**src/rtl/key4_onehot_capture.sv**
```systemverilog
// Synchronises and debounces four push-buttons into a registered one-hot code with a valid strobe.
// Latency: DEB_CYCLES+3 edges from the first sampled stable press. No backpressure; pulses are one cycle wide.
module key4_onehot_capture #(
   parameter int unsigned DEB_CYCLES = 16,
   parameter int unsigned CNT_W      = 5
) (
   input  logic       clk,
   input  logic       rst,
   input  logic [3:0] key_in,
   output logic [3:0] onehot,
   output logic       key_valid,
   output logic       multi_err,
   output logic       busy
);

   typedef enum logic [1:0] {
      IDLE     = 2'd0,
      DEBOUNCE = 2'd1,
      HOLD     = 2'd2,
      RELEASE  = 2'd3
   } state_t;

   localparam logic [CNT_W-1:0] CNT_LAST = CNT_W'(DEB_CYCLES - 1);

   state_t           state;
   logic [3:0]       key_m;
   logic [3:0]       key_s;
   logic [3:0]       snap;
   logic [CNT_W-1:0] cnt;
   logic             snap_single;

   always_ff @(posedge clk or posedge rst) begin
      if (rst) begin
         key_m <= 4'd0;
         key_s <= 4'd0;
      end else begin
         key_m <= key_in;
         key_s <= key_m;
      end
   end

   // Exactly one bit set: nonzero and clearing the lowest set bit leaves nothing.
   assign snap_single = (snap != 4'd0) && ((snap & (snap - 4'd1)) == 4'd0);

   always_ff @(posedge clk or posedge rst) begin
      if (rst) begin
         state     <= IDLE;
         snap      <= 4'd0;
         cnt       <= '0;
         onehot    <= 4'd0;
         key_valid <= 1'b0;
         multi_err <= 1'b0;
      end else begin
         key_valid <= 1'b0;
         multi_err <= 1'b0;
         case (state)
            IDLE: begin
               if (key_s != 4'd0) begin
                  state <= DEBOUNCE;
                  snap  <= key_s;
                  cnt   <= '0;
               end
            end
            DEBOUNCE: begin
               if (key_s == 4'd0) begin
                  state <= IDLE;
               end else if (key_s != snap) begin
                  snap <= key_s;
                  cnt  <= '0;
               end else if (cnt != CNT_LAST) begin
                  cnt <= cnt + 1'b1;
               end else begin
                  state <= HOLD;
                  if (snap_single) begin
                     onehot    <= snap;
                     key_valid <= 1'b1;
                  end else begin
                     multi_err <= 1'b1;
                  end
               end
            end
            HOLD: begin
               // Any change while keys stay down is ignored until a full release.
               if (key_s == 4'd0) begin
                  state <= RELEASE;
                  cnt   <= '0;
               end
            end
            RELEASE: begin
               if (key_s != 4'd0) begin
                  state <= HOLD;
               end else if (cnt == CNT_LAST) begin
                  state <= IDLE;
               end else begin
                  cnt <= cnt + 1'b1;
               end
            end
            default: state <= IDLE;
         endcase
      end
   end

   assign busy = (state != IDLE);

endmodule

```
**config.mk**
```make
export PLATFORM = ihp-sg13g2
export DESIGN_NAME = key4_onehot_capture
export DESIGN_NICKNAME = d
export VERILOG_FILES = /design/src/rtl/key4_onehot_capture.sv
export SDC_FILE = /design/constraint.sdc
export NUM_CORES = 1
export LEC_CHECK = 0
export BUFFER_PORTS_ARGS = -buffer_cell sg13g2_buf_1
export CAP_MARGIN = 5
export CORE_AREA = 18 18 81 84
export CTS_CLUSTER_DIAMETER = 50
export DETAILED_ROUTE_END_ITERATION = 7
export DIE_AREA = 0 0 99 102
export GPL_TIMING_DRIVEN = 0
export HOLD_SLACK_MARGIN = 0.05
export PLACE_DENSITY_LB_ADDON = 0.3
export REMOVE_ABC_BUFFERS = 1
export SETUP_SLACK_MARGIN = 0.15
export SYNTH_ARGS = -nofsm -noshare
export SYNTH_HDL_FRONTEND = slang
export SYNTH_SLANG_ARGS = --single-unit
```
**constraint.sdc**
```tcl
create_clock -name clk -period 2.5 [get_ports clk]
set_input_delay 0.5 -clock clk [delete_from_list [all_inputs] [get_ports clk]]
set_output_delay 0.5 -clock clk [all_outputs]
set_load 0.02 [all_outputs]
```
==> flow_summary.yaml <==
setup_path:
  critPathSlowestCell: "nand4_1"
  worstSetupEndpointType: "flop"
  r2r_end: "onehot[3]"
  worst-r2r-setup-slack_ns: 1.05
  crit_arrival_ns: 1.54
  crit_path_max_incr_delay_ns: 0.31
  startpoint_type: "flop"
  critPathRequiredTime_ns: 2.59
  crit_fanout: 6
  critPathBufInv: 0
  crit_type: "flop to flop"
  path_depth: 5
  r2r_start: "snap[3]"
  endpoint: "onehot[3]"
  worstRegToRegCells: 5
  crit_start: "snap[3]"
  cp_cell_sequence: "xnor2_1, nand4_1, nor2_2, nand3_1, mux2_1"
  path_delay_family: "simple AND/OR/NAND/NOR gates"
timing:
  post-route-period-util_pct: 58.1
  final-setup-viol-count: 0
  fin_skew_ns: 0.00425
  hold_viol: 0
  drv_fanout: 0
  tightest_slew_ns: 0.310
  rsz0062_at_grt: "false"
  period_needed_ns: 1.45
  slew_headroom_pct: 87.6
  slew_violations: 0
  whs_ns: 0.203
  setup_tns_ns: 0
  timing.fmax_mhz: 688
synth:
  ys_ff_latch: 25
  synth.area.mux_share_pct: 8.43
  yosysWarnings: 1
  avgSynthCellArea_um2: 21.3
  yosysTopAreaCell: "dfrbpq_1"
  synth_top_cell_area_share_pct: 62.6
  synth_ff_type: "dfrbpq_1"
  synthXorXnorAreaFrac_pct: 3.71
  synth_area_um2: 1960
  synth-simple-area-share_pct: 15.0
  yosys-top-cells-area: "dfrbpq_1 (63%), mux2_1 (7.4%), o21ai_1 (3.2%)"
  yosys-top-cells-count: "dfrbpq_1 (25), inv_1 (8), mux2_1 (8)"
  synth_compound_area_share_pct: 7.32
  synth_comb_area_leader: "simple AND/OR/NAND/NOR gates"
  ys_seq_area_share_pct: 62.6
  synth_cell_types: 25
  yosysMostFrequentCell: "dfrbpq_1"
  syn_inst: 92
floorplan:
  start_util_pct: 48.8
  die_w_um: 99
  core_area_um2: 4010
  tap_cells: 0
  dieArea_um2: 10100
  die_y_um: 102
  io_pins: 13
  fp-row-count: 17
power:
  max-vdd-ir-drop_mv: 1.46
  power.total_mw: 0.699
  p_switching_mw: 0.103
  p_comb_share_pct: 3.9
  p_leak_nw: 126
  switching_share_pct: 14.7
  cellInternalPower_mw: 0.596
  sequentialPowerShare_pct: 78.3
  clockPowerShare_pct: 17.8
  power_density_nw_per_um2: 329
clocking:
  cts_resized: 0
  cts_hold_buf: 0
  cts_sinks: 25
  clk-insertion-delay-late_ns: 0.20
  numCtsBuffers: 5
  path_clk_slew_ns: 0.07
  clock_path_buffers: 2
  htreeDepth: 2
  cts_tree: "built"
  cts_root_buf: "buf_2"
  cts_setup_buffers: 0
routing:
  wirelength_mm: 2.73
  drt_iter0_markers: 65
  drc: 0
  route.metal4.wl_um: 172
  wire_per_inst_um: 23.7
  wl_metal3_mm: 1.21
  firstDrtPassIters: 4
  route.vias.total: 737
  postRouteAntennaNets: 0
  routed_via_density: 6.41
  wl_metal2_mm: 1.35
  highest_layer: "Metal4"
global_route:
  grt_use_total_pct: 4.21
  grt_pass1_wl_mm: 4.54
  grt_pass1_vias: 766
  grt_max_degree: 9
  antenna_found_initial: 0
  overflow: 0
place:
  dpl.hpwl_mm: 2.00
  routabilityCongestion: 0.488
  numPortBuffers: 12
cells_and_area:
  drive_gt1_share_pct: 9.57
  post-route-util_pct: 52.9
  multi_input_comb_area_um2: 675
  ff_latch_area_um2: 1220
  area_delta_synth_final_pct: 8.34
  layout.nets: 120
  fill_cells: 226
  diodes: 0
run:
  maxCapViolCount: 0
min_path:
  hold_path_class: "flop to flop"
status:
  status: "complete, no violations"
placed cells by master (no fill, tap or decap):
cell / instances
nor2_1: 3
buf_1: 16
nor4_2: 1
a21o_1: 1
mux2_1: 8
or2_2: 2
nand3_1: 3
o21ai_1: 7
a221oi_1: 2
mux2_2: 1
a21oi_1: 3
buf_2: 5
a22oi_1: 1
nand2b_1: 2
dfrbpq_1: 25
nand2_1: 3
or2_1: 1
inv_1: 11
xor2_1: 1
nand4_1: 5
nor2b_1: 3
nor2_2: 2
nand3b_1: 1
and2_1: 2
nor3_1: 2
xnor2_1: 4
worst min path at each step:
stage / slack, ns / depth (start not counted) / end / startpoint
final: 0.20 / 0 / key_s[2] / key_m[2]
after global routing: 0.21 / 0 / key_s[1] / key_m[1]
after CTS: 0.20 / 0 / key_s[1] / key_m[1]
after detailed placement: 0.18 / 0 / key_s[2] / key_m[2]
after global placement: 0.18 / 0 / key_s[3] / key_m[3]
after floorplan: 0.18 / 0 / key_s[0] / key_m[0]
registers in the layout, indices dropped and copies added, names as in the netlist:
name       cells
cnt            5
key_m          4
key_s          4
onehot         4
snap           4
state          2
key_valid      1
multi_err      1
stage by stage:
| step | worst slack, ns | cells | area [um^2] |
|---|---|---|---|
| 6_report | 1.05 | 115 | 2120 |
| 5_1_grt | 0.898 | 115 | 2120 |
| 4_1_cts | 1.02 | 115 | 2120 |
| 3_5_place_dp | 1.06 | 107 | 2060 |
| 3_3_place_gp | 1.07 | 103 | 2030 |
| 2_1_floorplan | 1.29 | 91 | 1940 |
logic make-up (layout without fill, tap and decap cells):
group                     Yosys count  after routing
and+or+nand+nor                    30             30
DFF                                25             25
AOI/OAI and AO/OA                  14             14
muxes                               9              9
buffers and inverters               9             32
xor gates and xnor gates            5              5
area by class of cell:
| cell class | count | area share (%) |
|---|---|---|
| sequential | 25 | 57.7 |
| multi-input combinational | 58 | 31.8 |
| timing repair buffer | 16 | 5.47 |
| clock buffer | 5 | 2.14 |
| inverter | 8 | 2.05 |
| clock inverter | 3 | 0.770 |
per-layer routing:
layer   track usage [%]  vias to the layer above
Metal4           0.0470                        0
Metal1                -                      383
Metal3             6.76                       32
Metal2             10.4                      322
Metal5                0                        -
power groups by stage:
stage,clock (mW),combinational (mW),sequential (mW)
global route,0.144,0.0307,0.547
global placement,0,0.0243,0.557
finish,0.124,0.0272,0.547
detailed placement,0,0.0269,0.557
floorplan,0,0.0200,0.555
CTS,0.131,0.0276,0.547
(Power assumes the default switching activity.)
